$ cat src/rtl/keypad_emulator.sv
// ----------------------------------------------------------------------------
// keypad_emulator
//   Responder side of a 4x4 matrix keypad. Watches the scanner's active-low
//   row drive and pulls the matching column low while the modelled switch of
//   the requested key is closed. Each press runs through contact bounce, a
//   clean hold, release bounce and a forced open gap before the next press.
//
// Ports
//   clk          in   system clock
//   rst          in   asynchronous reset, active-high
//   fila[3:0]    in   row drive from the scanner, one-hot active-low
//   columna[3:0] out  column sense to the scanner, active-low, idle 4'hF
//   press_req    in   request one press of press_key
//   press_key    in   key index = row*4 + col
//   press_ready  out  high while idle; request accepted on req && ready
//   press_done   out  one-cycle pulse when the press cycle completes
//   contact      out  modelled switch state (1 = closed)
// ----------------------------------------------------------------------------
module keypad_emulator #(
    parameter int unsigned HOLD_CYCLES   = 1_000_000,
    parameter int unsigned BOUNCE_CYCLES = 50_000,
    parameter int unsigned BOUNCE_PERIOD = 4_096,
    parameter int unsigned GAP_CYCLES    = 500_000,
    parameter int unsigned CNT_W         = 24
) (
    input  logic       clk,
    input  logic       rst,
    input  logic [3:0] fila,
    output logic [3:0] columna,
    input  logic       press_req,
    input  logic [3:0] press_key,
    output logic       press_ready,
    output logic       press_done,
    output logic       contact
);

    localparam bit               HAS_BOUNCE  = (BOUNCE_CYCLES != 0);
    localparam logic [CNT_W-1:0] HOLD_LAST   = CNT_W'(HOLD_CYCLES - 1);
    localparam logic [CNT_W-1:0] GAP_LAST    = CNT_W'(GAP_CYCLES - 1);
    localparam logic [CNT_W-1:0] PER_LAST    = CNT_W'(BOUNCE_PERIOD - 1);
    localparam logic [CNT_W-1:0] BOUNCE_LAST =
        HAS_BOUNCE ? CNT_W'(BOUNCE_CYCLES - 1) : '0;

    typedef enum logic [2:0] {
        StIdle,
        StBounceIn,
        StHold,
        StBounceOut,
        StGap
    } state_t;

    state_t           r_state;
    logic [CNT_W-1:0] r_cnt;      // cycles spent in the current phase
    logic [CNT_W-1:0] r_per;      // cycles since the last contact toggle
    logic [3:0]       r_key;
    logic             r_contact;
    logic             r_ready;
    logic             r_done;

    always_ff @(posedge clk or posedge rst) begin
        if (rst) begin
            r_state   <= StIdle;
            r_cnt     <= '0;
            r_per     <= '0;
            r_key     <= 4'h0;
            r_contact <= 1'b0;
            r_ready   <= 1'b1;
            r_done    <= 1'b0;
        end else begin
            r_done <= 1'b0;
            unique case (r_state)
                StIdle: begin
                    if (press_req && r_ready) begin
                        r_key     <= press_key;
                        r_ready   <= 1'b0;
                        r_cnt     <= '0;
                        r_per     <= '0;
                        r_contact <= 1'b1;
                        r_state   <= HAS_BOUNCE ? StBounceIn : StHold;
                    end
                end
                StBounceIn, StBounceOut: begin
                    if (r_cnt == BOUNCE_LAST) begin
                        r_cnt <= '0;
                        // Bounce in settles closed, bounce out settles open.
                        r_contact <= (r_state == StBounceIn);
                        r_state   <= (r_state == StBounceIn) ? StHold : StGap;
                    end else begin
                        r_cnt <= r_cnt + 1'b1;
                        if (r_per == PER_LAST) begin
                            r_per     <= '0;
                            r_contact <= ~r_contact;
                        end else begin
                            r_per <= r_per + 1'b1;
                        end
                    end
                end
                StHold: begin
                    if (r_cnt == HOLD_LAST) begin
                        r_cnt     <= '0;
                        r_per     <= '0;
                        r_contact <= 1'b0;
                        r_state   <= HAS_BOUNCE ? StBounceOut : StGap;
                    end else begin
                        r_cnt <= r_cnt + 1'b1;
                    end
                end
                StGap: begin
                    if (r_cnt == GAP_LAST) begin
                        r_cnt   <= '0;
                        r_done  <= 1'b1;
                        r_ready <= 1'b1;
                        r_state <= StIdle;
                    end else begin
                        r_cnt <= r_cnt + 1'b1;
                    end
                end
                default: r_state <= StIdle;
            endcase
        end
    end

    // Only the requested key's column answers, and only while its row is driven.
    always_comb begin
        columna = 4'hF;
        if (r_contact && !fila[r_key[3:2]]) begin
            columna[r_key[1:0]] = 1'b0;
        end
    end

    assign press_ready = r_ready;
    assign press_done  = r_done;
    assign contact     = r_contact;

endmodule

$ cat config.mk
export PLATFORM = ihp-sg13g2
export DESIGN_NAME = keypad_emulator
export DESIGN_NICKNAME = d
export VERILOG_FILES = /design/src/rtl/keypad_emulator.sv
export SDC_FILE = /design/constraint.sdc
export NUM_CORES = 1
export LEC_CHECK = 0
export ABC_CLOCK_PERIOD_IN_PS = 1800
export BUFFER_PORTS_ARGS = -buffer_cell sg13g2_buf_2
export CAP_MARGIN = 5
export CORE_UTILIZATION = 29
export CTS_BUF_LIST = sg13g2_buf_4 sg13g2_buf_8
export DETAILED_ROUTE_END_ITERATION = 16
export GPL_ROUTABILITY_DRIVEN = 0
export SLEW_MARGIN = 15
export SYNTH_ARGS = -nofsm -noshare
export SYNTH_HDL_FRONTEND = slang
export SYNTH_SLANG_ARGS = --single-unit
$ cat constraint.sdc
create_clock -name clk -period 1.8 [get_ports clk]
set_input_delay 0.36 -clock clk [delete_from_list [all_inputs] [get_ports clk]]
set_output_delay 0.36 -clock clk [all_outputs]
set_load 0.01 [all_outputs]
$ cat ihp-sg13g2_excerpts/config.mk
# Excerpt of ihp-sg13g2/config.mk
# A value set with ?= is a default, which the design's own settings replace.
export DONT_USE_CELLS += \
sg13g2_lgcp_1 \
sg13g2_sighold \
sg13g2_slgcp_1 \
sg13g2_dfrbp_2
export IO_PLACER_V ?= Metal2
export IO_PLACER_H ?= Metal3
export MIN_ROUTING_LAYER    ?= Metal2
export MAX_ROUTING_LAYER    ?= Metal5
$ cat ihp-sg13g2_excerpts/tech.lef
# Excerpt of ihp-sg13g2/lef/sg13g2_tech.lef
LAYER Metal1
  TYPE ROUTING ;
  DIRECTION HORIZONTAL ;
  PITCH 0.42 ;
  WIDTH 0.16 ;
END Metal1
LAYER Metal2
  TYPE ROUTING ;
  DIRECTION VERTICAL ;
  PITCH 0.48 ;
  WIDTH 0.20 ;
END Metal2
LAYER Metal3
  TYPE ROUTING ;
  DIRECTION HORIZONTAL ;
  PITCH 0.42 ;
  WIDTH 0.20 ;
END Metal3
LAYER Metal4
  TYPE ROUTING ;
  DIRECTION VERTICAL ;
  PITCH 0.48 ;
  WIDTH 0.20 ;
END Metal4
LAYER Metal5
  TYPE ROUTING ;
  DIRECTION HORIZONTAL ;
  PITCH 0.42 ;
  WIDTH 0.20 ;
END Metal5
# Excerpt of ihp-sg13g2/lef/sg13g2_stdcell.lef
SITE CoreSite
  CLASS CORE ;
  SIZE 0.48 BY 3.78 ;
END CoreSite
$ cat ihp-sg13g2_excerpts/setRC.tcl
# Excerpt of ihp-sg13g2/setRC.tcl
# kohm/um and pF/um, for estimates until the routed wires are extracted.
set_layer_rc -layer Metal2 -resistance 2.53519E-03 -capacitance 1.69121E-04
set_layer_rc -layer Metal3 -resistance 1.54329E-03 -capacitance 1.82832E-04
set_layer_rc -layer Metal4 -resistance 6.31424E-04 -capacitance 1.66454E-04
set_layer_rc -layer Metal5 -resistance 6.84051E-04 -capacitance 8.57431E-05
set_wire_rc -signal -resistance 2.07259E-03 -capacitance 1.73072E-04
set_wire_rc -clock -resistance 2.48603E-03 -capacitance 1.44812E-04
$ cat ihp-sg13g2_excerpts/cells.lib
/* Excerpt of the cell library that the flow read, with its values unchanged. Cells: for some kinds
   of gate, the type with the most total area after synthesis of the first run. Some cells of the
   worst setup path after synthesis of the first run are included. Some of that path's arcs have
   their delay table, in full. Where several tables fit an arc's edges, the slowest sets its delay;
   tables that set no delay on this path are left out. The other tables are samples, cut to their
   first index points. Everything else is left out. */
/* ihp-sg13g2/lib/sg13g2_stdcell_typ_1p20V_25C.lib */
library (sg13g2_stdcell_typ_1p20V_25C) {
  delay_model : table_lookup;
  capacitive_load_unit (1,pf);
  leakage_power_unit : "1pW";
  time_unit : "1ns";
  voltage_unit : "1V";
  nom_temperature : 25;
  nom_voltage : 1.2;
  operating_conditions (sg13g2_stdcell_typ_1p20V_25C) {
    process : 1;
    temperature : 25;
    voltage : 1.2;
  }
  lu_table_template (TIMING_DELAY_7x7ds1) {
    variable_1 : input_net_transition;
    variable_2 : total_output_net_capacitance;
  }
  power_lut_template (passive_POWER_7x1ds1) {
    variable_1 : input_transition_time;
  }
  cell (sg13g2_a21o_1) {
    area : 12.7008;
    pin (X) {
      direction : "output";
      function : "((A1*A2)+B1)";
      max_capacitance : 0.3;
      timing () {
        related_pin : "A2";
        timing_sense : positive_unate;
        timing_type : combinational;
        when : "!B1";
        cell_fall (TIMING_DELAY_7x7ds1) {
          index_1 ("0.0186, 0.0966, 0.174, 0.3294, 0.6408, 1.263, 2.5074");
          index_2 ("0.001, 0.0234, 0.039, 0.0648, 0.108, 0.18, 0.3");
          values ( \
            "0.100553, 0.165033, 0.201213, 0.259171, 0.355489, 0.515701, 0.782203", \
            "0.131804, 0.196942, 0.23306, 0.291116, 0.387456, 0.548023, 0.814058", \
            "0.153553, 0.220067, 0.256482, 0.31468, 0.411171, 0.57123, 0.837844", \
            "0.18601, 0.25557, 0.292401, 0.350942, 0.447564, 0.607951, 0.87445", \
            "0.229472, 0.306266, 0.343796, 0.40263, 0.499519, 0.660145, 0.926723", \
            "0.282862, 0.371853, 0.412092, 0.472445, 0.56862, 0.728643, 0.996356", \
            "0.351107, 0.459021, 0.503041, 0.567354, 0.664991, 0.826321, 1.09324" \
          );
        }
      }
    }
    pin (A1) {
      direction : "input";
      capacitance : 0.00271758;
    }
    pin (A2) {
      direction : "input";
      capacitance : 0.00280734;
    }
    pin (B1) {
      direction : "input";
      capacitance : 0.00263163;
    }
  }
  cell (sg13g2_buf_8) {
    area : 23.5872;
    pin (X) {
      direction : "output";
      function : "A";
      max_capacitance : 2.4;
      timing () {
        related_pin : "A";
        timing_sense : positive_unate;
        timing_type : combinational;
        cell_fall (TIMING_DELAY_7x7ds1) {
          index_1 ("0.0186, 0.0966, 0.174, 0.3294, 0.6408, 1.263, 2.5074");
          index_2 ("0.001, 0.1872, 0.312, 0.5184, 0.864, 1.44, 2.4");
          values ( \
            "0.0630408, 0.128584, 0.164302, 0.222447, 0.319423, 0.480942, 0.749679", \
            "0.100198, 0.166951, 0.202729, 0.260967, 0.357986, 0.519298, 0.787991", \
            "0.124937, 0.193854, 0.229647, 0.287936, 0.384826, 0.546217, 0.814808", \
            "0.160674, 0.234479, 0.270332, 0.328381, 0.425315, 0.58644, 0.855168", \
            "0.209615, 0.292884, 0.329405, 0.386781, 0.483137, 0.643491, 0.912004", \
            "0.270826, 0.368124, 0.405768, 0.465241, 0.5607, 0.720198, 0.98756", \
            "0.347584, 0.465706, 0.509064, 0.569767, 0.666411, 0.82741, 1.09411" \
          );
        }
      }
    }
    pin (A) {
      direction : "input";
      capacitance : 0.00856578;
    }
  }
  cell (sg13g2_dfrbpq_1) {
    area : 48.9888;
    cell_leakage_power : 510.516;
    pin (Q) {
      direction : "output";
      function : "IQ";
      max_capacitance : 0.3;
    }
    pin (CLK) {
      direction : "input";
      capacitance : 0.00276968;
      internal_power () {
        rise_power (passive_POWER_7x1ds1) {
          index_1 ("0.0186, 0.0966, 0.174");
          values ( \
            "0.0110468, 0.0106605, 0.0106869" \
          );
        }
      }
    }
    pin (D) {
      direction : "input";
      capacitance : 0.00141962;
    }
    pin (RESET_B) {
      direction : "input";
      capacitance : 0.00508666;
    }
    ff (IQ,IQN) {
      clear : "RESET_B'";
      clocked_on : "CLK";
      next_state : "D";
    }
  }
  cell (sg13g2_nand3_1) {
    area : 9.072;
    cell_leakage_power : 87.1848;
    pin (Y) {
      direction : "output";
      function : "!(A*B*C)";
      max_capacitance : 0.3;
    }
    pin (A) {
      direction : "input";
      capacitance : 0.00287977;
    }
    pin (B) {
      direction : "input";
      capacitance : 0.00300949;
    }
    pin (C) {
      direction : "input";
      capacitance : 0.00297917;
    }
  }
  cell (sg13g2_o21ai_1) {
    area : 9.072;
    cell_leakage_power : 126.64;
    pin (Y) {
      direction : "output";
      function : "!((A1+A2)*B1)";
      max_capacitance : 0.3;
    }
    pin (A1) {
      direction : "input";
      capacitance : 0.00337155;
    }
    pin (A2) {
      direction : "input";
      capacitance : 0.0033406;
    }
    pin (B1) {
      direction : "input";
      capacitance : 0.00320963;
    }
  }
}
The excerpt's cells in the synthesized netlist of the first run
Instances and area
  dfrbpq_1: count 58, total area 2841.4 um^2
  o21ai_1: count 31, total area 281.2 um^2
  nand3_1: count 30, total area 272.2 um^2
  a21o_1: count 13, total area 165.1 um^2
  buf_8: count 2, total area 47.2 um^2
  types not in the excerpt (28): count 273, total area 2703.3 um^2
  all cells: count 407, total area 6310.3 um^2

Cell delays on the worst setup path before layout of the first run
No wires, ideal clock.
Launch
  path type: flip-flop to flip-flop
  launch clock arrival: 0.0000 ns
Arcs
  dfrbpq_1: pins CLK to Q, edge in and out rise to rise, slew at the input 0.0000 ns, fanout 1, load 0.0087 pF, arc delay 0.1698 ns, arrival at the output 0.1698 ns
  buf_8: pins A to X, edge in and out rise to rise, slew at the input 0.0467 ns, fanout 7, load 0.0199 pF, arc delay 0.0770 ns, arrival at the output 0.2467 ns
  nand3_1: pins A to Y, edge in and out rise to fall, slew at the input 0.0248 ns, fanout 4, load 0.0140 pF, arc delay 0.1258 ns, arrival at the output 0.3725 ns
  nor4_2: pins D to Y, edge in and out fall to rise, slew at the input 0.1409 ns, fanout 5, load 0.0155 pF, arc delay 0.1871 ns, arrival at the output 0.5595 ns
  nand4_1: pins B to Y, edge in and out rise to fall, slew at the input 0.2003 ns, fanout 1, load 0.0036 pF, arc delay 0.1429 ns, arrival at the output 0.7024 ns
  buf_4: pins A to X, edge in and out fall to fall, slew at the input 0.0988 ns, fanout 10, load 0.0288 pF, arc delay 0.1201 ns, arrival at the output 0.8226 ns
  a21o_1: pins A2 to X, edge in and out fall to fall, slew at the input 0.0389 ns, fanout 1, load 0.0084 pF, arc delay 0.1301 ns, arrival at the output 0.9527 ns
  buf_8: pins A to X, edge in and out fall to fall, slew at the input 0.0433 ns, fanout 9, load 0.0468 pF, arc delay 0.0910 ns, arrival at the output 1.0437 ns
  inv_8: pins A to Y, edge in and out fall to rise, slew at the input 0.0336 ns, fanout 9, load 0.0259 pF, arc delay 0.0288 ns, arrival at the output 1.0725 ns
  nand4_1: pins D to Y, edge in and out rise to fall, slew at the input 0.0235 ns, fanout 1, load 0.0050 pF, arc delay 0.1164 ns, arrival at the output 1.1889 ns
  mux2_1: pins S to X, edge in and out fall to rise, slew at the input 0.1003 ns, fanout 1, load 0.0014 pF, arc delay 0.1511 ns, arrival at the output 1.3401 ns
End of the path
  data arrival time: 1.3401 ns
  required time: 1.6820 ns
  path slack: 0.3419 ns

==> results.json, run 1 <==
{
  "status": "finished with violations",
  "violations": "max-fanout violations",
  "drc": 0,
  "crit_family": "simple AND/OR/NAND/NOR gates",
  "hold_buffers": 0,
  "synth_seq_cells": 58,
  "grt_usage_pct": 4.73,
  "grt_pass1_wl_um": 18500,
  "ant_nets": 0,
  "initial_core_util_pct": 29.9,
  "grt_pass1_vias": 2962,
  "antenna_found_initial": 0,
  "io_pins": 18,
  "synth.distinct_cells": 33,
  "hold_start": "r_cnt[23]",
  "worst_slew_pin_slew_ns": 0.435,
  "grt_start_max_net_pins": 17,
  "min_to": "r_cnt[23]",
  "cpMaxStageDelayCell": "a221oi_1",
  "drt-initial-drc-count": 140,
  "arrival_ns": 1.79,
  "final.setup.tns_ns": 0,
  "firstDrtPassIters": 4,
  "stdcell_count": 456,
  "dp_cells": 433,
  "startpoint": "r_cnt[4]",
  "cts_tree": "done",
  "r2r_start": "r_cnt[4]",
  "r2r_end": "r_per[13]",
  "design_power_total_w": 0.00283,
  "setup_viol": 0,
  "tapCellCount": 0,
  "yosys_warnings": 1,
  "nNetsFinal": 463,
  "cp_cell_sequence": "nand2_1 > nor4_2 > nand4_1 > buf_1 > a221oi_1 > nand3_1 > a21oi_1",
  "p_leak_nw": 911,
  "clockBufferDepth": 2,
  "mappedNetlistNets": 418,
  "final_layout_size_suffix_gt1_share_pct": 8.77,
  "drv_fanout": 1,
  "routedWlPerCell_um": 24.7,
  "grt-ovfl-total": 0,
  "max_stage_delay_ns": 0.35,
  "clock_latency_ns": 0.23,
  "wl_um": 11200,
  "maxCapViolations": 0,
  "fp.dieW_um": 183,
  "core_mm2": 0.0211,
  "synth.cell_area_mm2": 0.00631,
  "crit_fanout": 8,
  "crit_path_end_kind": "flip-flop",
  "vias_per_cell": 6.75,
  "vdd_drop_max_mv": 5.57,
  "die_area_mm2": 0.0333,
  "reg2reg_depth": 7,
  "cp_data_required_time_ns": 1.90,
  "syn-instance-count": 407,
  "vias": 3080,
  "crit_type": "reg2reg",
  "ctsHtreeMaxLevel": 4,
  "start_kind": "flip-flop",
  "hold_path_class": "reg2reg",
  "timing.slew.headroom_pct": 82.7,
  "hold_viol": 0,
  "final.setup_skew_ns": 0.00573,
  "cts-root-buf": "buf_8",
  "rsz0062_at_grt": "no",
  "seq_area_frac_synth_pct": 45.0,
  "fp.dieH_um": 183,
  "cts-resized-gates": 0,
  "postCtsSetupBuffers": 0,
  "cts_buffers": 17,
  "clkTransAtPathRegs_ns": 0.03,
  "worst-path-buf-inv": 1,
  "fillers": 1401,
  "row_count": 38,
  "p_per_area_mw_per_mm2": 409,
  "clkSinkCount": 58,
  "slew_viol_final": 0,
  "fin_crit_sh_pct": 94.1,
  "post-dp-hpwl_um": 8580,
  "io_buffer_count": 17,
  "fmax_mhz": 590,
  "avgSynthCellArea_um2": 15.5,
  "fin_crit_ns": 1.69,
  "whs_path_depth": 1,
  "area_delta_synth_final_pct": 9.46,
  "antennaDiodeCount": 0,
  "r2r_slack_ns": 0.11
}
==> registers in the layout, summed over array words and instances, names as in the netlist <==
name         cells
press_done       1
r_state          3
r_per           24
r_key            4
r_cnt           24
press_ready      1
contact          1
==> worst max path at each step <==
stage	end	slack, ns	cells after the start
floorplan	contact	0.22	1
global placement	r_per[12]	0.15	8
detailed placement	r_per[13]	0.1	8
CTS	r_per[13]	0.17	7
global route	r_per[13]	0.01	7
finish	r_per[13]	0.11	7
==> worst register-to-register path, stage delays in order (launching register included) <==
cell	delay (ns)
dfrbpq_1	0.28
nand2_1	0.16
nor4_2	0.19
nand4_1	0.18
buf_1	0.14
a221oi_1	0.35
nand3_1	0.17
a21oi_1	0.09
==> metrics by stage <==
| stage | area, µm² | hold slack (ns) | util, % | setup WS [ns] |
|---|---|---|---|---|
| after floorplan | 6310 | 0.268 | - | 0.215 |
| after global placement | 6470 | 0.285 | 30.7 | 0.153 |
| after detailed placement | 6470 | 0.287 | 30.7 | 0.0991 |
| after CTS | 6910 | 0.296 | 32.7 | 0.167 |
| after global routing | 6910 | 0.316 | 32.7 | 0.0146 |
| final | 6910 | 0.294 | 32.7 | 0.106 |
==> cell type report <==
type | instances | area, µm² | area share [%]
multi-input combinational | 299 | 3080 | 44.5
sequential | 58 | 2840 | 41.1
timing repair buffer | 53 | 419 | 6.07
clock buffer | 17 | 401 | 5.81
inverter | 23 | 138 | 2.00
clock inverter | 6 | 32.7 | 0.473
==> power by group <==
part           internal [W]  switching, W
Sequential          0.00170    0.00000244
Clock              0.000695      0.000391
Combinational     0.0000180     0.0000253
==> synth_stat cells <==
library cell | instances | area share [%]
or3_2 | 1 | 0.23
xor2_1 | 5 | 1.2
or3_1 | 2 | 0.40
inv_1 | 22 | 1.9
nor4_2 | 2 | 0.69
nand3b_1 | 3 | 0.60
inv_8 | 1 | 0.29
nor2b_1 | 9 | 1.3
a21o_1 | 13 | 2.6
buf_2 | 7 | 1.0
nand3_1 | 30 | 4.3
buf_4 | 2 | 0.46
a221oi_1 | 7 | 1.6
buf_8 | 2 | 0.75
nand2b_1 | 7 | 1.0
a21oi_1 | 14 | 2.0
and2_1 | 13 | 1.9
dfrbpq_1 | 58 | 45
nor3_1 | 12 | 1.7
mux2_1 | 10 | 2.9
a22oi_1 | 5 | 0.86
or4_1 | 2 | 0.46
nand4_1 | 21 | 3.6
and3_1 | 5 | 1.0
or2_1 | 5 | 0.72
xnor2_1 | 11 | 2.5
nor4_1 | 10 | 1.7
and4_1 | 10 | 2.3
nor2_1 | 33 | 3.8
nand2_1 | 37 | 4.3
buf_1 | 16 | 1.8
mux4_1 | 1 | 0.60
o21ai_1 | 31 | 4.5
==> cell families after synthesis <==
kind of cell    share of synthesized area, %
simple gates                            30.0
compound gates                          11.6
flops                                   45.0
buf+inv                                 6.24
xor+xnor                                3.68
mux                                     3.48
==> metal layers <==
metal,GRT usage [%],vias up,routed length [µm]
Metal4,0,0,207
Metal2,11.6,1435,5800
Metal1,-,1582,-
Metal5,0,-,0
Metal3,7.70,63,5240
==> cell usage in the layout (no fill, tap or decap), types with 3 or more instances in the layout <==
master | Yosys | final
and2_1 | 13 | 13
a21oi_1 | 14 | 14
nand2_1 | 37 | 37
o21ai_1 | 31 | 31
a221oi_1 | 7 | 7
dfrbpq_1 | 58 | 58
nand2b_1 | 7 | 7
nor2b_1 | 9 | 9
a22oi_1 | 5 | 5
inv_1 | 22 | 28
and3_1 | 5 | 5
xnor2_1 | 11 | 11
a21o_1 | 13 | 13
and4_1 | 10 | 10
xor2_1 | 5 | 5
buf_2 | 7 | 19
nor3_1 | 12 | 12
buf_8 | 2 | 17
nor2_1 | 33 | 33
nor4_1 | 10 | 10
buf_1 | 16 | 34
mux2_1 | 10 | 10
or2_1 | 5 | 5
nand3_1 | 30 | 30
nand4_1 | 21 | 21
nand3b_1 | 3 | 3
(Power assumes the default switching activity.)
==> run 2: changes to the inputs <==
- MAX_ROUTING_LAYER: not set -> Metal4
==> run 2 against run 1 <==
  * The flow still finishes with violations (max-fanout violations)
  * Power fell by 0.18%
  * Routed wire length fell by 0.11%
  * Utilization unchanged
  * Worst setup slack improved by 0.028 ns
  * First-iteration DRC count rose by 4.3%
  * Sequential share of layout area did not move
  * Fmax up 1.7%
  * Clock skew fell by 0.0021 ns
==> results.json, run 2 (synthesis results as in run 1) <==
{
  "status": "finished with violations",
  "violations": "max-fanout violations",
  "setup_slack_ns": 0.134,
  "io_buffer_count": 17,
  "core_mm2": 0.0211,
  "cts_buffers": 17,
  "cts-resized-gates": 0,
  "layout_common_cells": "dfrbpq_1 (58), nand2_1 (37), buf_1 (34), nor2_1 (33), o21ai_1 (31)",
  "initial_core_util_pct": 29.9,
  "wl_metal4_um": 299,
  "drc": 0,
  "clockBufferDepth": 2,
  "row_count": 38,
  "fp.dieW_um": 183,
  "p_per_area_mw_per_mm2": 409,
  "clkSinkCount": 58,
  "vias_per_cell": 6.77,
  "r2r_start": "r_cnt[4]",
  "wl_metal2_um": 5720,
  "drv_fanout": 1,
  "clkTransAtPathRegs_ns": 0.03,
  "fin_crit_ns": 1.67,
  "io_pins": 18,
  "final_layout_size_suffix_gt1_share_pct": 8.77,
  "antennaDiodeCount": 0,
  "tapCellCount": 0,
  "hold_viol": 0,
  "grt_pass1_vias": 2991,
  "r2r_slack_ns": 0.13,
  "fp.dieH_um": 183,
  "slew_viol_final": 0,
  "placed_area_mm2": 0.00647,
  "rsz0062_at_grt": "no",
  "p_leak_nw": 911,
  "ant_nets": 0,
  "cp_data_required_time_ns": 1.90,
  "fmax_mhz": 600,
  "routedWlPerCell_um": 24.6,
  "drt-initial-drc-count": 146,
  "cts-root-buf": "buf_8",
  "clock_latency_ns": 0.23,
  "final.setup.tns_ns": 0,
  "min_to": "r_cnt[23]",
  "hold_path_class": "reg2reg",
  "reg2reg_depth": 7,
  "wl_um": 11200,
  "reg.largest.list": "r_cnt: 24 flops, r_per: 24 flops, r_key: 4 flops",
  "worst_slew_pin_slew_ns": 0.427,
  "arrival_ns": 1.76,
  "whs_path_depth": 1,
  "fin_crit_sh_pct": 92.6,
  "grt_start_max_net_pins": 17,
  "grt-ovfl-total": 0,
  "fin_area_mm2": 0.00691,
  "wl_metal3_um": 5210,
  "antenna_found_initial": 0,
  "grt_pass1_wl_um": 18500,
  "grt_usage_pct": 6.53,
  "hold_start": "r_cnt[23]",
  "nNetsFinal": 463,
  "area_delta_synth_final_pct": 9.46,
  "cts_tree": "done",
  "firstDrtPassIters": 4,
  "ctsHtreeMaxLevel": 4,
  "vias": 3089,
  "place_worst_setup_slack_ns": 0.0991,
  "vdd_drop_max_mv": 5.56,
  "timing.slew.headroom_pct": 83.0,
  "start_kind": "flip-flop",
  "setup_viol": 0,
  "crit_fanout": 8,
  "hold_buffers": 0,
  "die_area_mm2": 0.0333,
  "maxCapViolations": 0,
  "layout_commonest_cell": "dfrbpq_1",
  "final.setup_skew_ns": 0.00359,
  "crit_path_end_kind": "flip-flop",
  "post-dp-hpwl_um": 8580,
  "r2r_end": "r_per[13]",
  "postCtsSetupBuffers": 0,
  "crit_type": "reg2reg"
}
==> run 2: cell counts in the layout (fill, tap and decap cells not counted) <==
No cell type changed its count.
==> run 2: report_power, final <==
part	switching, W	total [W]	internal (W)
combinational	0.0000254	0.0000434	0.0000180
sequential	0.00000243	0.00170	0.00170
clock	0.000385	0.00108	0.000695
==> run 2: area by class of cell <==
type | count | area, µm²
multi-input combinational | 299 | 3080
sequential | 58 | 2840
inverter | 23 | 138
clock inverter | 6 | 32.7
fill | 1401 | 14200
clock buffer | 17 | 401
timing repair buffer | 53 | 419
==> run 2: stage by stage <==
stage / cells / total power, W / hold WS (ns) / util, %
6_report: 456 / 0.00282 / 0.294 / 32.7
2_1_floorplan: 407 / 0.00174 / 0.268 / -
3_3_place_gp: 433 / 0.00176 / 0.285 / 30.7
5_1_grt: 456 / 0.00290 / 0.316 / 32.7
4_1_cts: 456 / 0.00284 / 0.296 / 32.7
3_5_place_dp: 433 / 0.00176 / 0.287 / 30.7
==> run 2: metal layers <==
layer / global-route usage (%) / vias to the layer above / share of wire (%)
Metal3: 7.72 / 79 / 46
Metal5: - / - / 0
Metal1: - / 1580 / -
Metal4: 0 / 0 / 2.7
Metal2: 11.5 / 1430 / 51
==> run 2: critical path, stage by stage, from the launching register on <==
cell and delay [ns]:
dfrbpq_1 0.27, nand2_1 0.16, nor4_2 0.18, nand4_1 0.18
buf_1 0.14, a221oi_1 0.35, nand3_1 0.17, a21oi_1 0.09
==> run 2: worst max-delay path by stage <==
stage	start	endpoint	slack, ns	cells past startpoint
detailed placement	press_req	r_per[13]	0.1	8
global placement	press_req	r_per[12]	0.15	8
global route	r_cnt[4]	r_per[13]	0.01	7
CTS	r_cnt[4]	r_per[13]	0.17	7
floorplan	rst	contact	0.22	1
finish	r_cnt[4]	r_per[13]	0.13	7
==> run 3: changes to the inputs <==
- ABC_AREA: not set -> 1
- CORE_MARGIN: not set -> 24
==> run 3 against run 2 <==
  * Clock skew about the same
  * Via count down 8.3%
  * Sequential share of layout area up 3.3 points
  * Non-clock buffer count down 9
  * The flow still finishes with violations (max-fanout violations)
  * Sequential cell count unchanged
  * First-iteration DRC count down 1.4%
  * Global-route usage down 1.1 points
  * Clock power about the same
  * Highest routed layer unchanged
  * Fmax up 2.3%
  * Synthesized cell count down 2.5%
==> results.json, run 3 <==
{
  "clkTransAtPathRegs_ns": 0.03,
  "top_usage_layer": "Metal2",
  "seq_area_frac_synth_pct": 50.4,
  "final.setup.tns_ns": 0,
  "grt_use_metal4_pct": 0.0746,
  "grt_pass1_wl_um": 16300,
  "arrival_ns": 1.73,
  "multi_input_area_mm2": 0.00242,
  "clkSinkCount": 58,
  "grt_usage_pct": 5.42,
  "grt_use_metal2_pct": 9.99,
  "wl_um": 10100,
  "seq_area_mm2": 0.00284,
  "r2r_end": "r_cnt[22]",
  "grt_start_max_net_pins": 17,
  "reg.largest.list": "r_cnt: 24 flops, r_per: 24 flops, r_key: 4 flops",
  "fp.dieH_um": 187,
  "crit_type": "reg2reg",
  "hold_buffers": 0,
  "fin_util_pct": 33.8,
  "timing.slew.headroom_pct": 88.8,
  "layout_common_cells": "inv_1 (65), dfrbpq_1 (58), nand2_1 (56), nor2_1 (55), a21oi_1 (32)",
  "synth_seq_cells": 58,
  "status": "finished with violations",
  "firstDrtPassIters": 4,
  "fin_crit_ns": 1.63,
  "place_worst_setup_slack_ns": 0.141,
  "rsz0062_at_grt": "no",
  "drt-initial-drc-count": 144,
  "p_per_area_mw_per_mm2": 432,
  "mappedNetlistNets": 408,
  "cts_tree": "done",
  "p_leak_nw": 810,
  "io_buffer_count": 17,
  "grt-ovfl-total": 0,
  "slew_viol_final": 0,
  "hold_viol": 0,
  "vias": 2834,
  "hold_start": "r_cnt[7]",
  "vdd_drop_max_mv": 11.8,
  "synth.cell_area_mm2": 0.00564,
  "yosys_warnings": 1,
  "tapCellCount": 0,
  "synth_comb_area_leader": "simple AND/OR/NAND/NOR gates",
  "antennaDiodeCount": 0,
  "nNetsFinal": 467,
  "layout_commonest_cell": "inv_1",
  "cts-root-buf": "buf_8",
  "setup_viol": 0,
  "min_to": "r_cnt[7]",
  "yosysTopAreaCellShare_pct": 50.4,
  "postCtsSetupBuffers": 0,
  "fmax_mhz": 614,
  "placed_area_mm2": 0.00592,
  "fin_area_mm2": 0.00640,
  "synth_compound_area_share_pct": 11.9,
  "reg2reg_depth": 12,
  "final.setup_skew_ns": 0.00316,
  "grt_pass1_vias": 2739,
  "r2r_slack_ns": 0.17,
  "io_pins": 18,
  "area_delta_synth_final_pct": 13.4,
  "clockBufferDepth": 2,
  "yosysMostFrequentCell": "inv_1",
  "initial_core_util_pct": 29.8,
  "fin_crit_sh_pct": 90.5,
  "worst_hold_slack_ns": 0.296,
  "muxShareOfSynthArea_pct": 0.322,
  "clock_latency_ns": 0.22,
  "post-dp-hpwl_um": 7810,
  "row_count": 36,
  "use_metal3_pct": 6.02,
  "antenna_found_initial": 0,
  "synth.area.top_cells": "dfrbpq_1 (50%), nand2_1 (7.2%), nor2_1 (7.1%), inv_1 (5.7%), a21oi_1 (5.1%)",
  "synth.distinct_cells": 25,
  "synthFlopType": "dfrbpq_1",
  "vias_per_cell": 6.16,
  "crit_fanout": 5,
  "worst_slew_pin_slew_ns": 0.281,
  "fillers": 1246,
  "cp_data_required_time_ns": 1.90,
  "cts_buffers": 17,
  "setup_slack_ns": 0.171,
  "synth_simple_gate_area_share_pct": 30.6,
  "syn-instance-count": 397,
  "violations": "max-fanout violations",
  "maxCapViolations": 0,
  "cts-resized-gates": 0,
  "synth_common_cells": "inv_1 (59), dfrbpq_1 (58), nand2_1 (56)",
  "fp.dieW_um": 187,
  "crit_path_end_kind": "flip-flop",
  "drv_fanout": 1,
  "final_layout_size_suffix_gt1_share_pct": 11.5,
  "avgSynthCellArea_um2": 14.2,
  "routedWlPerCell_um": 22.0,
  "ant_nets": 0,
  "synth_xor_area_share_pct": 0,
  "ctsHtreeMaxLevel": 4,
  "die_area_mm2": 0.0352,
  "core_mm2": 0.0189,
  "drc": 0,
  "hold_path_class": "reg2reg",
  "synth_area_leader_cell": "dfrbpq_1",
  "r2r_start": "r_cnt[0]",
  "whs_path_depth": 1,
  "start_kind": "flip-flop"
}
## run 3: cell types whose count changed in the layout (fill, tap and decap cells not counted), sizes merged, moves of 9 or more
cell / change
a21oi: +18
inv: +38
buf: -9
and2: -9
xnor2: -11
nor2: +24
nand4: -14
nand2: +23
and4: -10
a21o: -11
mux2: -9
nor3: +14
## run 3: power breakdown
group          internal, W  switching (W)
Clock             0.000694       0.000375
Sequential         0.00166              0
Combinational    0.0000107      0.0000200
## run 3: how the worst max path moves through the flow
stage / start / to / slack [ns] / depth (start not counted)
floorplan: rst / contact / 0.22 / 1
global placement: press_req / r_per[6] / 0.19 / 9
detailed placement: r_cnt[0] / r_per[17] / 0.14 / 10
CTS: r_cnt[0] / r_per[17] / 0.11 / 10
global route: r_cnt[0] / r_cnt[22] / 0.004 / 12
finish: r_cnt[0] / r_cnt[22] / 0.17 / 12
## run 3: per-stage QoR
stage	std cells	total power [W]
after floorplan	397	0.00169
after global placement	432	0.00171
after detailed placement	432	0.00171
after CTS	455	0.00279
after global routing	460	0.00285
final	460	0.00276
## run 3: area by class of cell
type | count | area share [%]
Inverter | 61 | 5.24
Clock buffer | 17 | 6.26
Timing Repair Buffer | 44 | 5.84
Clock inverter | 6 | 0.510
Sequential cell | 58 | 44.4
Multi-Input combinational cell | 274 | 37.8
## run 3: logic make-up (layout without fill, tap and decap cells)
logic type      after synthesis  after routing
simple gates                204            204
buf+inv                      65            128
compound gates               69             69
flops                        58             58
mux                           1              1
## run 3: worst max-delay path, cell delays in order, from the launching register on
cell,delay [ns]
dfrbpq_1,0.21
nand3_1,0.18
nor3_2,0.15
nand2_2,0.13
nor3_2,0.12
inv_2,0.05
nor2_2,0.07
nand2_2,0.09
nor3_2,0.16
nand3_1,0.17
buf_1,0.10
nand3_1,0.04
nand2_1,0.05
## run 3: metal layers
layer / share of wire (%) / vias up / wire, µm
Metal3: 41 / 84 / 4150
Metal4: 3.9 / 0 / 396
Metal2: 55 / 1259 / 5590
Metal5: 0 / - / 0
Metal1: - / 1491 / -
